[src/rtl/systolic_deskew_collector_if.sv]
// Bus between the systolic array output skew and the aligned-vector consumer.
// Valid semantics: validIn marks lane 0 of a new vector; a vector is consumed only when validOut & enable.
interface systolic_deskew_collector_if #(
  parameter int numOfOutputs = 4,
  parameter int bitwidth     = 8,
  parameter int countWidth   = 8
);
  logic                             enable;
  logic                             validIn;
  logic [numOfOutputs*bitwidth-1:0] dataIn;
  logic [numOfOutputs*bitwidth-1:0] dataOut;
  logic                             validOut;
  logic                             lastOut;
  logic [countWidth-1:0]            vectorIndex;

  modport master (
    output enable, validIn, dataIn,
    input  dataOut, validOut, lastOut, vectorIndex
  );

  modport slave (
    input  enable, validIn, dataIn,
    output dataOut, validOut, lastOut, vectorIndex
  );
endinterface

[src/rtl/systolic_deskew_collector.sv]
// Deskews time-skewed systolic lanes into aligned vectors and frames them
// into blocks with a per-block index and an end-of-block marker.
module systolic_deskew_collector #(
  parameter int numOfOutputs    = 4,
  parameter int bitwidth        = 8,
  parameter int vectorsPerBlock = 16,
  parameter int countWidth      = 8
) (
  input logic                   clock,
  input logic                   reset,
  systolic_deskew_collector_if.slave bus
);
  localparam int N = numOfOutputs;
  localparam int W = bitwidth;
  localparam logic [countWidth-1:0] LAST_IDX = countWidth'(vectorsPerBlock - 1);

  logic [N*W-1:0]        data_out;
  logic [N-1:0]          vld;
  logic [N-1:0]          vld_next;
  logic [countWidth-1:0] cnt;
  logic [countWidth-1:0] idx;
  logic                  last;

  // Lane i arrives i cycles late, so it gets N-i registers to line up with lane 0.
  for (genvar i = 0; i < N; i++) begin : g_lane
    localparam int D = N - i;
    logic [W-1:0] stage [D];

    always_ff @(posedge clock or posedge reset) begin
      if (reset) begin
        for (int j = 0; j < D; j++) stage[j] <= '0;
      end else if (bus.enable) begin
        stage[0] <= bus.dataIn[i*W +: W];
        for (int j = 1; j < D; j++) stage[j] <= stage[j-1];
      end
    end

    assign data_out[i*W +: W] = stage[D-1];
  end

  if (N == 1) begin : g_vld_one
    assign vld_next = bus.validIn;
  end else begin : g_vld_many
    assign vld_next = {vld[N-2:0], bus.validIn};
  end

  // Index and last are captured on the same edge that loads the final valid stage.
  always_ff @(posedge clock or posedge reset) begin
    if (reset) begin
      vld  <= '0;
      cnt  <= '0;
      idx  <= '0;
      last <= 1'b0;
    end else if (bus.enable) begin
      vld <= vld_next;
      if (vld_next[N-1]) begin
        idx  <= cnt;
        last <= (cnt == LAST_IDX);
        cnt  <= (cnt == LAST_IDX) ? '0 : cnt + 1'b1;
      end else begin
        last <= 1'b0;
      end
    end
  end

  assign bus.dataOut     = data_out;
  assign bus.validOut    = vld[N-1];
  assign bus.lastOut     = last;
  assign bus.vectorIndex = idx;
endmodule

[src/flat_wrapper.sv]
// flat-port wrapper written by rule: the top's interface ports become plain ports
module systolic_deskew_collector_flat 
#(
  parameter int numOfOutputs    = 4,
  parameter int bitwidth        = 8,
  parameter int vectorsPerBlock = 16,
  parameter int countWidth      = 8
)
  (clock, reset, bus_enable, bus_validIn, bus_dataIn, bus_dataOut, bus_validOut, bus_lastOut, bus_vectorIndex);
  systolic_deskew_collector_if #(.numOfOutputs(numOfOutputs), .bitwidth(bitwidth), .countWidth(countWidth)) bus_i ();
  input logic clock;
  input logic reset;
  input wire logic [$bits(bus_i.enable)-1:0] bus_enable;
  input wire logic [$bits(bus_i.validIn)-1:0] bus_validIn;
  input wire logic [$bits(bus_i.dataIn)-1:0] bus_dataIn;
  output wire logic [$bits(bus_i.dataOut)-1:0] bus_dataOut;
  output wire logic [$bits(bus_i.validOut)-1:0] bus_validOut;
  output wire logic [$bits(bus_i.lastOut)-1:0] bus_lastOut;
  output wire logic [$bits(bus_i.vectorIndex)-1:0] bus_vectorIndex;
  assign bus_i.enable = bus_enable;
  assign bus_i.validIn = bus_validIn;
  assign bus_i.dataIn = bus_dataIn;
  assign bus_dataOut = bus_i.dataOut;
  assign bus_validOut = bus_i.validOut;
  assign bus_lastOut = bus_i.lastOut;
  assign bus_vectorIndex = bus_i.vectorIndex;
  systolic_deskew_collector #(.numOfOutputs(numOfOutputs), .bitwidth(bitwidth), .vectorsPerBlock(vectorsPerBlock), .countWidth(countWidth)) u_core (.clock(clock), .reset(reset), .bus(bus_i));
endmodule
[config.mk]
export PLATFORM = ihp-sg13g2
export DESIGN_NAME = systolic_deskew_collector_flat
export DESIGN_NICKNAME = d
export VERILOG_FILES = /design/src/rtl/systolic_deskew_collector_if.sv /design/src/rtl/systolic_deskew_collector.sv /design/src/flat_wrapper.sv
export SDC_FILE = /design/constraint.sdc
export NUM_CORES = 1
export LEC_CHECK = 0
export BUFFER_PORTS_ARGS = -buffer_cell sg13g2_buf_2
export CAP_MARGIN = 20
export CORE_MARGIN = 20
export CORE_UTILIZATION = 39
export CTS_BUF_LIST = sg13g2_buf_16
export CTS_CLUSTER_SIZE = 7
export DETAILED_ROUTE_END_ITERATION = 10
export PLACE_DENSITY = 0.62
export SETUP_SLACK_MARGIN = 0.05
export SLEW_MARGIN = 30
export SYNTH_ARGS = -nofsm -noshare
export SYNTH_HDL_FRONTEND = slang
export SYNTH_SLANG_ARGS = --single-unit
[constraint.sdc]
create_clock -name clock -period 3.6 [get_ports clock]
set_clock_uncertainty 0.15 [all_clocks]
set_input_delay 0.36 -clock clock [delete_from_list [all_inputs] [get_ports clock]]
set_output_delay 0.36 -clock clock [all_outputs]
set_load 0.1 [all_outputs]
[ihp-sg13g2_excerpts/config.mk]
# Some lines of ihp-sg13g2/config.mk
# A value set with ?= is a default, which the design's own settings replace.
export DONT_USE_CELLS += \
sg13g2_lgcp_1 \
sg13g2_sighold \
sg13g2_slgcp_1 \
sg13g2_dfrbp_2
export IO_PLACER_V ?= Metal2
export IO_PLACER_H ?= Metal3
export MIN_ROUTING_LAYER    ?= Metal2
export MAX_ROUTING_LAYER    ?= Metal5
[ihp-sg13g2_excerpts/tech.lef]
# Some lines of ihp-sg13g2/lef/sg13g2_tech.lef
LAYER Metal2
  TYPE ROUTING ;
  DIRECTION VERTICAL ;
  PITCH 0.48 ;
  WIDTH 0.20 ;
END Metal2
LAYER Metal3
  TYPE ROUTING ;
  DIRECTION HORIZONTAL ;
  PITCH 0.42 ;
  WIDTH 0.20 ;
END Metal3
LAYER Metal4
  TYPE ROUTING ;
  DIRECTION VERTICAL ;
  PITCH 0.48 ;
  WIDTH 0.20 ;
END Metal4
LAYER Metal5
  TYPE ROUTING ;
  DIRECTION HORIZONTAL ;
  PITCH 0.42 ;
  WIDTH 0.20 ;
END Metal5
# Some lines of ihp-sg13g2/lef/sg13g2_stdcell.lef
SITE CoreSite
  CLASS CORE ;
  SIZE 0.48 BY 3.78 ;
END CoreSite
[ihp-sg13g2_excerpts/setRC.tcl]
# Some lines of ihp-sg13g2/setRC.tcl
# kohm/um and pF/um, for estimates until the routed wires are extracted.
set_layer_rc -layer Metal2 -resistance 2.53519E-03 -capacitance 1.69121E-04
set_layer_rc -layer Metal3 -resistance 1.54329E-03 -capacitance 1.82832E-04
set_layer_rc -layer Metal4 -resistance 6.31424E-04 -capacitance 1.66454E-04
set_layer_rc -layer Metal5 -resistance 6.84051E-04 -capacitance 8.57431E-05
set_wire_rc -signal -resistance 2.07259E-03 -capacitance 1.73072E-04
set_wire_rc -clock -resistance 2.48603E-03 -capacitance 1.44812E-04
[ihp-sg13g2_excerpts/cells.lib]
/* Parts of the Liberty data used for synthesis and timing (excerpt, values as in the source). It
   holds, for a selection of cell families, the type with the most instances after synthesis of run
   1. It also covers part of the worst setup path after synthesis of run 1. Some of that path's arcs
   have their delay table, with only the index points near the path's slews and loads. Where several
   tables fit an arc's edges, the slowest sets its delay; tables that set no delay on this path are
   left out. Further tables are examples, with their first few index points only. Everything else is
   left out. */
/* ihp-sg13g2/lib/sg13g2_stdcell_typ_1p20V_25C.lib */
library (sg13g2_stdcell_typ_1p20V_25C) {
  delay_model : table_lookup;
  capacitive_load_unit (1,pf);
  leakage_power_unit : "1pW";
  time_unit : "1ns";
  voltage_unit : "1V";
  input_threshold_pct_fall : 50;
  input_threshold_pct_rise : 50;
  nom_temperature : 25;
  nom_voltage : 1.2;
  output_threshold_pct_fall : 50;
  output_threshold_pct_rise : 50;
  slew_lower_threshold_pct_fall : 20;
  slew_lower_threshold_pct_rise : 20;
  slew_upper_threshold_pct_fall : 80;
  slew_upper_threshold_pct_rise : 80;
  operating_conditions (sg13g2_stdcell_typ_1p20V_25C) {
    process : 1;
    temperature : 25;
    voltage : 1.2;
  }
  lu_table_template (TIMING_DELAY_7x7ds1) {
    variable_1 : input_net_transition;
    variable_2 : total_output_net_capacitance;
  }
  power_lut_template (passive_POWER_7x1ds1) {
    variable_1 : input_transition_time;
  }
  cell (sg13g2_and4_1) {
    area : 14.5152;
    pin (X) {
      direction : "output";
      function : "(A*B*C*D)";
      timing () {
        related_pin : "A";
        timing_sense : positive_unate;
        timing_type : combinational;
        cell_rise (TIMING_DELAY_7x7ds1) {
          index_1 ("0.0186, 0.0966");
          index_2 ("0.001, 0.0234");
          values ( \
            "0.113783, 0.19665", \
            "0.14386, 0.227413" \
          );
        }
      }
    }
    pin (A) {
      direction : "input";
      capacitance : 0.00236977;
      rise_capacitance : 0.0023564;
      fall_capacitance : 0.00238314;
    }
    pin (B) {
      direction : "input";
      capacitance : 0.00249579;
      rise_capacitance : 0.00253026;
      fall_capacitance : 0.00246131;
    }
    pin (C) {
      direction : "input";
      capacitance : 0.00249119;
      rise_capacitance : 0.00253497;
      fall_capacitance : 0.00244741;
    }
    pin (D) {
      direction : "input";
      capacitance : 0.00249915;
      rise_capacitance : 0.00255237;
      fall_capacitance : 0.00244592;
    }
  }
  cell (sg13g2_buf_1) {
    area : 7.2576;
    cell_leakage_power : 110.317;
    pin (X) {
      direction : "output";
      function : "A";
    }
    pin (A) {
      direction : "input";
      capacitance : 0.00226339;
      rise_capacitance : 0.00229273;
      fall_capacitance : 0.00223405;
    }
  }
  cell (sg13g2_buf_8) {
    area : 23.5872;
    pin (X) {
      direction : "output";
      function : "A";
      timing () {
        related_pin : "A";
        timing_sense : positive_unate;
        timing_type : combinational;
        cell_rise (TIMING_DELAY_7x7ds1) {
          index_1 ("0.0186, 0.0966, 0.174");
          index_2 ("0.001, 0.1872");
          values ( \
            "0.0558704, 0.128711", \
            "0.0936785, 0.167695", \
            "0.118276, 0.194256" \
          );
        }
      }
    }
    pin (A) {
      direction : "input";
      capacitance : 0.00856578;
      rise_capacitance : 0.00870885;
      fall_capacitance : 0.00842272;
    }
  }
  cell (sg13g2_dfrbpq_1) {
    area : 48.9888;
    cell_leakage_power : 510.516;
    pin (Q) {
      direction : "output";
      function : "IQ";
    }
    pin (CLK) {
      direction : "input";
      capacitance : 0.00276968;
      rise_capacitance : 0.00296935;
      fall_capacitance : 0.00253673;
      internal_power () {
        rise_power (passive_POWER_7x1ds1) {
          index_1 ("0.0186, 0.0966, 0.174");
          values ( \
            "0.0110468, 0.0106605, 0.0106869" \
          );
        }
      }
    }
    pin (D) {
      direction : "input";
      capacitance : 0.00141962;
      rise_capacitance : 0.00140953;
      fall_capacitance : 0.00142972;
    }
    pin (RESET_B) {
      direction : "input";
      capacitance : 0.00508666;
      rise_capacitance : 0.00509659;
      fall_capacitance : 0.00507838;
    }
    ff (IQ,IQN) {
      clear : "RESET_B'";
      clocked_on : "CLK";
      next_state : "D";
    }
  }
  cell (sg13g2_mux2_1) {
    area : 18.144;
    cell_leakage_power : 246.339;
    pin (X) {
      direction : "output";
      function : "(!S*A0)+(S*A1)";
    }
    pin (A0) {
      direction : "input";
      capacitance : 0.00278055;
      rise_capacitance : 0.00282301;
      fall_capacitance : 0.00273808;
    }
    pin (A1) {
      direction : "input";
      capacitance : 0.00288461;
      rise_capacitance : 0.0029269;
      fall_capacitance : 0.00284232;
    }
    pin (S) {
      direction : "input";
      capacitance : 0.00505031;
      rise_capacitance : 0.00509659;
      fall_capacitance : 0.00500403;
    }
  }
  cell (sg13g2_nand4_1) {
    area : 10.8864;
    pin (Y) {
      direction : "output";
      function : "!(A*B*C*D)";
      timing () {
        related_pin : "C";
        timing_sense : negative_unate;
        timing_type : combinational;
        cell_fall (TIMING_DELAY_7x7ds1) {
          index_1 ("0.0186, 0.0966, 0.174");
          index_2 ("0.001, 0.0234, 0.039");
          values ( \
            "0.0791897, 0.257114, 0.379621", \
            "0.10484, 0.287102, 0.410026", \
            "0.122763, 0.31317, 0.436788" \
          );
        }
      }
    }
    pin (A) {
      direction : "input";
      capacitance : 0.00287103;
      rise_capacitance : 0.00290247;
      fall_capacitance : 0.00283958;
    }
    pin (B) {
      direction : "input";
      capacitance : 0.00301034;
      rise_capacitance : 0.00310698;
      fall_capacitance : 0.00291369;
    }
    pin (C) {
      direction : "input";
      capacitance : 0.00302907;
      rise_capacitance : 0.00313842;
      fall_capacitance : 0.00291972;
    }
    pin (D) {
      direction : "input";
      capacitance : 0.00299934;
      rise_capacitance : 0.00312127;
      fall_capacitance : 0.00287742;
    }
  }
  cell (sg13g2_xnor2_1) {
    area : 14.5152;
    pin (Y) {
      direction : "output";
      function : "!(A^B)";
      timing () {
        related_pin : "B";
        timing_sense : positive_unate;
        timing_type : combinational;
        when : "A";
        cell_fall (TIMING_DELAY_7x7ds1) {
          index_1 ("0.0966, 0.174");
          index_2 ("0.001, 0.0234");
          values ( \
            "0.103958, 0.197621", \
            "0.124748, 0.219568" \
          );
        }
      }
    }
    pin (A) {
      direction : "input";
      capacitance : 0.00562179;
      rise_capacitance : 0.00565498;
      fall_capacitance : 0.0055886;
    }
    pin (B) {
      direction : "input";
      capacitance : 0.00508831;
      rise_capacitance : 0.00510961;
      fall_capacitance : 0.00506701;
    }
  }
}
# [Use of the excerpt's cells after synthesis of run 1]
[synth_cell_usage] cell="dfrbpq_1" count=101 total_area_um2=4947.9
[synth_cell_usage] cell="mux2_1" count=91 total_area_um2=1651.1
[synth_cell_usage] cell="buf_1" count=24 total_area_um2=174.2
[synth_cell_usage] cell="xnor2_1" count=6 total_area_um2=87.1
[synth_cell_usage] cell="buf_8" count=2 total_area_um2=47.2
[synth_cell_usage] cell="nand4_1" count=2 total_area_um2=21.8
[synth_cell_usage] cell="and4_1" count=1 total_area_um2=14.5
[synth_cell_usage] cell="types not in the excerpt (12)" count=28 total_area_um2=250.4
[synth_cell_usage] cell="total" count=255 total_area_um2=7194.1

# [Worst setup path after synthesis of run 1, arc by arc]
# OpenSTA, ideal clock, no wires.
[synth_launch] kind="in2reg" port_arrival_ns=0.3600
[synth_arcs] cell="buf_8" pins="A to X" edges="rise to rise" input_transition_ns=0.0000 fanout=7 load_cap_pF=0.0198 arc_delay_ns=0.0542 t_out_ns=0.4142
[synth_arcs] cell="and4_1" pins="A to X" edges="rise to rise" input_transition_ns=0.0226 fanout=1 load_cap_pF=0.0087 arc_delay_ns=0.1438 t_out_ns=0.5580
[synth_arcs] cell="buf_8" pins="A to X" edges="rise to rise" input_transition_ns=0.0608 fanout=6 load_cap_pF=0.0234 arc_delay_ns=0.0851 t_out_ns=0.6432
[synth_arcs] cell="nand4_1" pins="C to Y" edges="rise to fall" input_transition_ns=0.0270 fanout=1 load_cap_pF=0.0051 arc_delay_ns=0.1144 t_out_ns=0.7575
[synth_arcs] cell="xnor2_1" pins="B to Y" edges="fall to fall" input_transition_ns=0.1020 fanout=1 load_cap_pF=0.0014 arc_delay_ns=0.1072 t_out_ns=0.8647
[synth_capture] arrival_ns=0.8647 required_ns=3.3272 path_slack_ns=2.4624

==> flow_summary.yaml, run 1 <==
run_status:
  outcome: "finished with violations"
  violations: "fanout limit"
grt:
  grt_pass1_wl_microns: 16290
  grt_use_total_pct: 4.782
  gr-total-overflow: 0
  antenna_found_initial: 0
  grt_start_max_net_pins: 17
  grt_pass1_vias: 2417
logic_synthesis:
  syn_avg_cell_area_sq_um: 28.21
  yosysUniqueCellTypes: 19
  synth_comb_area_leader: "multiplexers"
  synthMuxAreaShare_pct: 22.95
  synth_compound_area_share_pct: 0.2522
  synth-seq-cells: 101
  synth_xor_area_share_pct: 1.412
  ys_warn_count: 1
  synthCells: 255
  syn_area_sq_mm: 0.007194
  syn-num-nets: 291
  synth-simple-area-share_pct: 2.043
  seq_area_frac_synth_pct: 68.78
clock_tree:
  post-cts-setup-buffer-count: 0
  numCtsBuffers: 17
  tritoncts: "built"
  cts_hold_buf: 0
  cts.sinks: 101
  clk_pin_slew_ns: 0.02
  clk_path_buf_depth: 2
  clkLatencyLatePin_ns: 0.21
  post_cts_resized: 0
  root_buffer: "buf_16"
  htree_num_levels: 4
min_path:
  worstHoldStart: "u_core.vld[3]"
  hold_path_end: "u_core.vld[3]"
  hold_path.class: "reg -> reg"
  hold-path-cell-count: 2
place:
  dpl_worst_slack_ns: 1.796
  dp_hpwl_microns: 7768
  placed_area_sq_mm: 0.007800
  place.gp.congestion: 0.5346
  port_buffers: 77
detailed_routing:
  drc: 0
  viasPerCell: 5.834
  dr_total_vias: 2071
  dr.pass1.iters: 4
  wl_microns: 10250
  drt_iter0_markers: 57
  metal3_length_microns: 5008
  wl_per_cell_microns: 28.88
  metal2Wirelength_microns: 5235
  dr_wl_metal4_microns: 7
  ant_nets: 0
sta:
  max_freq_mhz: 633.7
  rsz0062_at_grt: "false"
  tightest_slew_ns: 0.2380
  slew_viol_final: 0
  fin_crit_ns: 1.578
  tns_ns: 0
  drv_fanout: 1
  finalSetupViolations: 0
  worst_slack_ns: 2.022
  maxSlewHeadroom_pct: 90.51
  fin_crit_sh_pct: 43.83
  hold_viol: 0
power_and_ir_drop:
  power_mw: 3.346
  p_per_area_mw_per_mm2: 387.6
  power_leakage_nw: 650.5
  vdd_drop_max_uv: 4327
finish:
  final_area_sq_mm: 0.008631
  diodes: 0
  area_growth_pct: 19.97
  layout-drive-gt1-share_pct: 26.76
  nets: 382
setup_path:
  path_class: "in -> reg"
  reg2regPathDepth: 3
  rr_endpoint: "u_core.cnt[7]"
  r2r_start: "u_core.cnt[1]"
  start_kind: "input pin"
  worstSetupEndpointType: "flip-flop"
  arrival_ns: 1.52
  crit_path_max_fanout: 8
  regToRegSetupSlack_ns: 2.60
  cp_data_required_time_ns: 3.54
floorplanning:
  die_area_sq_mm: 0.03091
  start_util_pct: 40.17
  die_y_microns: 175.8
  fp.dieW_microns: 175.8
  rows: 35
  coreArea_sq_mm: 0.01791
  pin_count: 78
  n_tap_cell: 0
job:
  cap_violations: 0
==> sequential cells by signal, indices dropped and copies added, names as in the netlist <==
register and flops:
u_core.bus.dataOut 24, u_core.bus.lastOut 1, u_core.bus.vectorIndex 8, u_core.cnt 8, u_core.g_lane.stage 56, u_core.vld 4
==> critical path: stages <==
cell and delay, ns:
buf_2 0.10, buf_1 0.19, buf_1 0.19, buf_1 0.22, buf_1 0.25, mux2_1 0.21
==> Yosys cell counts <==
cell,count,area share (%)
xnor2_1,6,1.2
and4_1,1,0.20
and2_1,2,0.25
nand2b_1,2,0.25
buf_4,1,0.20
nand2_2,1,0.15
dfrbpq_1,101,69
nand4_1,2,0.30
buf_1,24,2.4
nor3_1,1,0.13
buf_2,9,1.1
nand3_1,2,0.25
mux2_1,91,23
o21ai_1,2,0.25
xor2_1,1,0.20
nor2_1,1,0.10
nand2_1,4,0.40
inv_1,2,0.15
buf_8,2,0.66
==> area by class of cell <==
class | count | area, sq um
clock buffers | 17 | 771.1
clock inverters | 11 | 59.88
fillers | 964 | 9277
inverters | 2 | 10.89
multi-input cells | 116 | 1918
flip-flops and latches | 101 | 4948
repair buffers | 108 | 923.5
==> how the worst max path moves through the flow <==
stage	slack (ns)	startpoint	end	cells after the start
after floorplan	1.14	reset	u_core.bus.dataOut[0]	1
after global placement	1.83	bus_enable	u_core.g_lane[0].stage[28]	6
after detailed placement	1.80	bus_enable	u_core.g_lane[0].stage[17]	6
after CTS	2.02	bus_enable	u_core.g_lane[0].stage[17]	6
after global routing	1.92	bus_enable	u_core.g_lane[0].stage[25]	6
final	2.02	bus_enable	u_core.g_lane[0].stage[17]	6
==> logic make-up after synthesis <==
family,Yosys count
muxes,91
DFF,101
and+or+nand+nor,16
AOI/OAI and AO/OA,2
xor gates and xnor gates,7
buffers and inverters,38
==> through the flow <==
stage | cells | utilization (%) | hold slack (ns)
after floorplan | 255 | - | 0.1186
after global placement | 327 | 43.56 | 0.1314
after detailed placement | 327 | 43.56 | 0.1340
after CTS | 355 | 48.20 | 0.1420
after global routing | 355 | 48.20 | 0.1501
final | 355 | 48.20 | 0.1354
==> where the power goes <==
part	switching, mW	internal [mW]
sequential	0.0634	1.73
combinational	0.377	0.158
clock	0.326	0.690
==> cell usage in the layout, fill, tap and decap left out, types with 4 or more instances in the layout <==
master,netlist,final
nand2_1,4,4
xnor2_1,6,6
mux2_1,91,91
buf_1,24,31
inv_1,2,13
buf_2,9,77
dfrbpq_1,101,101
buf_16,0,17
==> layer usage <==
layer,track usage (%),part of all wire [%],vias to the layer above
Metal5,0,0,-
Metal4,0,0.068,0
Metal3,8.340,49,4
Metal2,11.08,51,932
Metal1,-,-,1135
No activity file was read; power rests on OpenSTA's default activity.
==> run 2, diff against run 1 <==
- ABC_AREA: not set -> 1
- clock period: 3.6 -> 1.52 ns (I/O delays scaled with it)
==> flow_summary.yaml, run 2 <==
run_status:
  outcome: "finished with violations"
  violations: "fanout limit"
detailed_routing:
  viasPerCell: 5.382
  ant_nets: 0
  dr_total_vias: 2535
  dr.pass1.iters: 4
  wl_microns: 11400
  drt_iter0_markers: 96
  wl_per_cell_microns: 24.20
  dr_wl_metal4_microns: 13
  metal2Wirelength_microns: 6605
  drc: 0
  metal3_length_microns: 4778
finish:
  fill_cells: 969
  area_growth_pct: 29.08
  register_area_sq_mm: 0.004948
  final_common_cell: "dfrbpq_1"
  largest_register: "u_core.g_lane.stage"
  largest_reg_flops: 56
  final_cell_mix: "101 x dfrbpq_1, 82 x buf_2, 52 x mux2_1"
  nets: 498
  multi_input_area_sq_mm: 0.001892
  final_area_sq_mm: 0.009431
  layout-drive-gt1-share_pct: 23.57
  diodes: 0
power_and_ir_drop:
  internal_power_mw: 6.186
  p_sw_mw: 1.995
  pwr-share-clk_pct: 29.4
  vdd_drop_max_uv: 7847
  power_frac_seq_pct: 52.4
  p_per_area_mw_per_mm2: 867.6
  power_mw: 8.182
  power_leakage_nw: 614.8
  comb_power_share_pct: 18.2
  p_sw_share_pct: 24.39
logic_synthesis:
  syn_avg_cell_area_sq_um: 22.28
  yosysTopAreaCellShare_pct: 67.72
  yosysUniqueCellTypes: 22
  synth_area_leaders: "dfrbpq_1 68%, mux2_1 13%, nand2_1 3.0%, o21ai_1 2.9%, buf_1 2.8%"
  syn_area_sq_mm: 0.007307
  synth-seq-cells: 101
  seq_area_frac_synth_pct: 67.72
  yosys-top-cells-count: "101 x dfrbpq_1, 52 x mux2_1, 30 x nand2_1, 28 x buf_1, 26 x inv_1"
  synth_top_area_cell: "dfrbpq_1"
  synth_most_common_cell: "dfrbpq_1"
  synth_ff_type: "dfrbpq_1"
  syn-num-nets: 364
  ys_warn_count: 1
  synthCells: 328
floorplanning:
  n_tap_cell: 0
  die_area_sq_mm: 0.03128
  rows: 35
  coreArea_sq_mm: 0.01804
  fp.dieW_microns: 176.9
  start_util_pct: 40.51
  die_y_microns: 176.9
  pin_count: 78
clock_tree:
  clk_pin_slew_ns: 0.03
  numCtsBuffers: 17
  cts.sinks: 101
  post-cts-setup-buffer-count: 0
  root_buffer: "buf_16"
  clkLatencyLatePin_ns: 0.22
  clk_path_buf_depth: 2
  tritoncts: "built"
  htree_num_levels: 4
sta:
  tns_ns: 0
  maxSlewHeadroom_pct: 90.88
  fin_crit_ns: 1.003
  hold_viol: 0
  max_freq_mhz: 997.3
  slew_viol_final: 0
  fin_crit_sh_pct: 65.97
  drv_fanout: 1
  finalSetupViolations: 0
  rsz0062_at_grt: "false"
  tightest_slew_ns: 0.2286
  timing.hold.ws_ns: 0.05780
grt:
  grt_pass1_vias: 2782
  gr-total-overflow: 0
  grt_use_total_pct: 5.233
  grt_start_max_net_pins: 17
  antenna_found_initial: 0
  grt_pass1_wl_microns: 18090
setup_path:
  worstSetupEndpointType: "flip-flop"
  crit_path_max_fanout: 8
  cp_data_required_time_ns: 1.46
  start_kind: "flip-flop"
  path_class: "reg -> reg"
  arrival_ns: 0.94
place:
  dp_hpwl_microns: 8526
  placed_area_sq_mm: 0.008061
  place.gp.congestion: 0.5094
  port_buffers: 77
min_path:
  hold_path.class: "in -> async"
job:
  cap_violations: 0
==> run 2: changes by cell type after synthesis, moves of 2 or more <==
cell,previous run,this run
a21oi_1,0,20
and2_1,2,0
buf_1,24,28
inv_1,2,26
mux2_1,91,52
nand2_1,4,30
nand4_1,2,0
nor2_1,1,21
nor2_2,0,2
o21ai_1,2,23
xnor2_1,6,3
==> run 2: logic make-up after synthesis <==
| group | count (synthesis) | synth area share [%] |
|---|---|---|
| and+or+nand+nor | 62 | 6.680 |
| AOI/OAI and AO/OA | 44 | 5.513 |
| muxes | 52 | 12.91 |
| xor gates and xnor gates | 4 | 0.7946 |
| DFF | 101 | 67.72 |
| buffers and inverters | 65 | 6.382 |
==> run 2: what timing repair did <==
action	CTS	global route
endpoints found under the hold margin	33	0
hold buffers	33	0
resized for setup	0	0
==> run 2: path summary, 6_finish.rpt <==
| kind | from | end | slack [ns] | depth (start not counted) |
|---|---|---|---|---|
| worst min-delay path | reset | u_core.bus.dataOut[19] | 0.06 | 2 |
| max in group asynchronous | reset | u_core.bus.dataOut[23] | 0.70 | 4 |
| worst max register to register | u_core.vld[2] | u_core.cnt[2] | 0.52 | 5 |
| worst min register to register | u_core.bus.vectorIndex[4] | u_core.bus.vectorIndex[4] | 0.13 | 2 |
| worst max-delay path | u_core.vld[2] | u_core.cnt[2] | 0.52 | 5 |
| min in group clock | bus_enable | u_core.g_lane[0].stage[12] | 0.11 | 3 |
==> run 2: per-stage QoR <==
step / util, % / setup WS, ns / cells
global placement: 44.70 / 0.4328 / 410
detailed placement: 44.70 / 0.4126 / 410
finish: 52.29 / 0.5172 / 471
floorplan: - / 0.1269 / 328
global route: 52.29 / 0.4305 / 471
CTS: 52.29 / 0.5046 / 471
==> run 2: final cells by class <==
class	count	share of cell area, %
clock inverter	11	0.6349
clock buffer	17	8.176
timing repair buffer	153	17.03
sequential	101	52.46
multi-input combinational	162	20.07
inverter	27	1.635
==> run 2: power by group through the flow <==
stage / clock (mW) / combinational [mW] / sequential [mW]
2_1_floorplan: 0 / 0.768 / 4.69
3_3_place_gp: 0 / 1.44 / 4.31
3_5_place_dp: 0 / 1.44 / 4.32
4_1_cts: 2.46 / 1.50 / 4.30
5_1_grt: 2.55 / 1.58 / 4.33
6_report: 2.41 / 1.49 / 4.29
==> run 2: layer usage <==
layer,track usage (%),part of all wire (%)
Metal5,0,0
Metal4,0,0.11
Metal3,7.705,42
Metal2,13.98,58
==> run 2: worst max-delay path, cell delays in order, from the launching register on <==
cell,delay (ns)
dfrbpq_1,0.19
nand2_2,0.13
buf_1,0.18
nor2b_2,0.10
a21oi_1,0.08
nor2_1,0.05
==> run 3, diff against run 2 <==
- clock period: 1.52 -> 1 ns (I/O delays scaled with it)
==> flow_summary.yaml, run 3 (synthesized netlist as in run 2, its figures left out) <==
sta:
  tns_ns: 0
  rsz0062_at_grt: "true"
  fin_crit_sh_pct: 88.17
  tightest_slew_ns: 0.2318
  fin_crit_ns: 0.8817
  max_freq_mhz: 1134
  hold_viol: 0
  maxSlewHeadroom_pct: 90.76
  timing.hold.ws_ns: 0.07540
  finalSetupViolations: 0
  drv_fanout: 1
  worst_slack_ns: 0.1183
  slew_viol_final: 0
finish:
  final_area_sq_mm: 0.009676
  final_common_cell: "dfrbpq_1"
  largest_reg_flops: 56
  stdcell_count: 483
  register_area_sq_mm: 0.004950
  multi_input_area_sq_mm: 0.001903
  area_growth_pct: 32.43
  layout-drive-gt1-share_pct: 26.92
  fill_cells: 949
  post-route-util_pct: 53.65
  diodes: 0
  nets: 510
  largest_register: "u_core.g_lane.stage"
  final_cell_mix: "100 x dfrbpq_1, 89 x buf_2, 52 x mux2_1"
clock_tree:
  clkLatencyLatePin_ns: 0.21
  cts.sinks: 101
  clk_pin_slew_ns: 0.03
  clk_path_buf_depth: 2
  tritoncts: "built"
  root_buffer: "buf_16"
  post-cts-setup-buffer-count: 0
  htree_num_levels: 4
  numCtsBuffers: 17
grt:
  grt_pass1_vias: 2911
  grt_start_max_net_pins: 17
  gr-total-overflow: 0
  grt_pass1_wl_microns: 18760
  antenna_found_initial: 0
  grt_use_total_pct: 5.341
place:
  port_buffers: 77
  place.gp.congestion: 0.4983
  placed_area_sq_mm: 0.008292
  dp_hpwl_microns: 8556
  dpl_worst_slack_ns: -0.1703
  placedCellCount: 422
setup_path:
  slowest_stage: "buf_2"
  critPathTopFamily: "buffers and inverters"
  cp_slowest_stage_delay_ns: 0.23
  start_kind: "flip-flop"
  crit_buf_inv: 1
  cp_data_required_time_ns: 0.75
  cp_cell_sequence: "buf_2"
  crit_path_max_fanout: 2
  arrival_ns: 0.63
  path_class: "reg -> out"
  worstSetupEndpointType: "primary output"
  regToRegSetupSlack_ns: 0.13
min_path:
  hold_path.class: "in -> async"
power_and_ir_drop:
  power_leakage_nw: 608.4
  vdd_drop_max_uv: 12440
  power_mw: 12.54
  p_per_area_mw_per_mm2: 1296
job:
  cap_violations: 0
floorplanning:
  fp.dieW_microns: 176.9
  n_tap_cell: 0
  rows: 35
  die_area_sq_mm: 0.03128
  coreArea_sq_mm: 0.01804
  pin_count: 78
  die_y_microns: 176.9
  start_util_pct: 40.51
detailed_routing:
  viasPerCell: 5.354
  dr_total_vias: 2586
  ant_nets: 0
  dr.pass1.iters: 4
  wl_microns: 11710
  wl_per_cell_microns: 24.25
  drt_iter0_markers: 34
  drc: 0
run_status:
  violations: "fanout limit"
  outcome: "finished with violations"
[run 3: per-layer routing]
| metal | routed length [microns] | global-route usage (%) | share of wire, % |
|---|---|---|---|
| Metal2 | 6755 | 13.76 | 58 |
| Metal3 | 4948 | 8.252 | 42 |
| Metal4 | 9 | 0 | 0.077 |
| Metal5 | 0 | 0 | 0 |
[run 3: final timing paths]
check	from	end	cells after the start
worst max-delay path	u_core.bus.dataOut[0]	bus_dataOut[0]	1
worst min-delay path	reset	u_core.g_lane[0].stage[30]	3
worst max register to register	u_core.cnt[2]	u_core.cnt[7]	6
worst min register to register	u_core.cnt[7]	u_core.cnt[7]	2
max in group asynchronous	reset	u_core.bus.dataOut[11]	4
min in group clock	bus_enable	u_core.g_lane[0].stage[9]	4
[run 3: worst min-delay path: cells and delay by family]
kind | cells | cell delay [ns]
buffers and inverters | 3 | 0.23
[run 3: report_power, final]
part | switching (mW) | internal (mW) | total, mW
sequential | 0.218 | 6.28 | 6.50
combinational | 1.67 | 0.704 | 2.37
clock | 1.18 | 2.49 | 3.66
[run 3: layout make-up]
class | count | area share (%)
Timing Repair Buffer | 165 | 18.96
Clock inverter | 11 | 0.6188
Clock buffer | 17 | 7.969
Multi-Input combinational cell | 162 | 19.67
Inverter | 27 | 1.631
Sequential cell | 101 | 51.15
[run 3: what timing repair did]
action                                 in CTS  in global routing
resized for setup                           1                  3
hold buffers                               33                  0
setup endpoints to repair                   2                  7
endpoints found under the hold margin      33                  0
pin swaps                                   0                  2
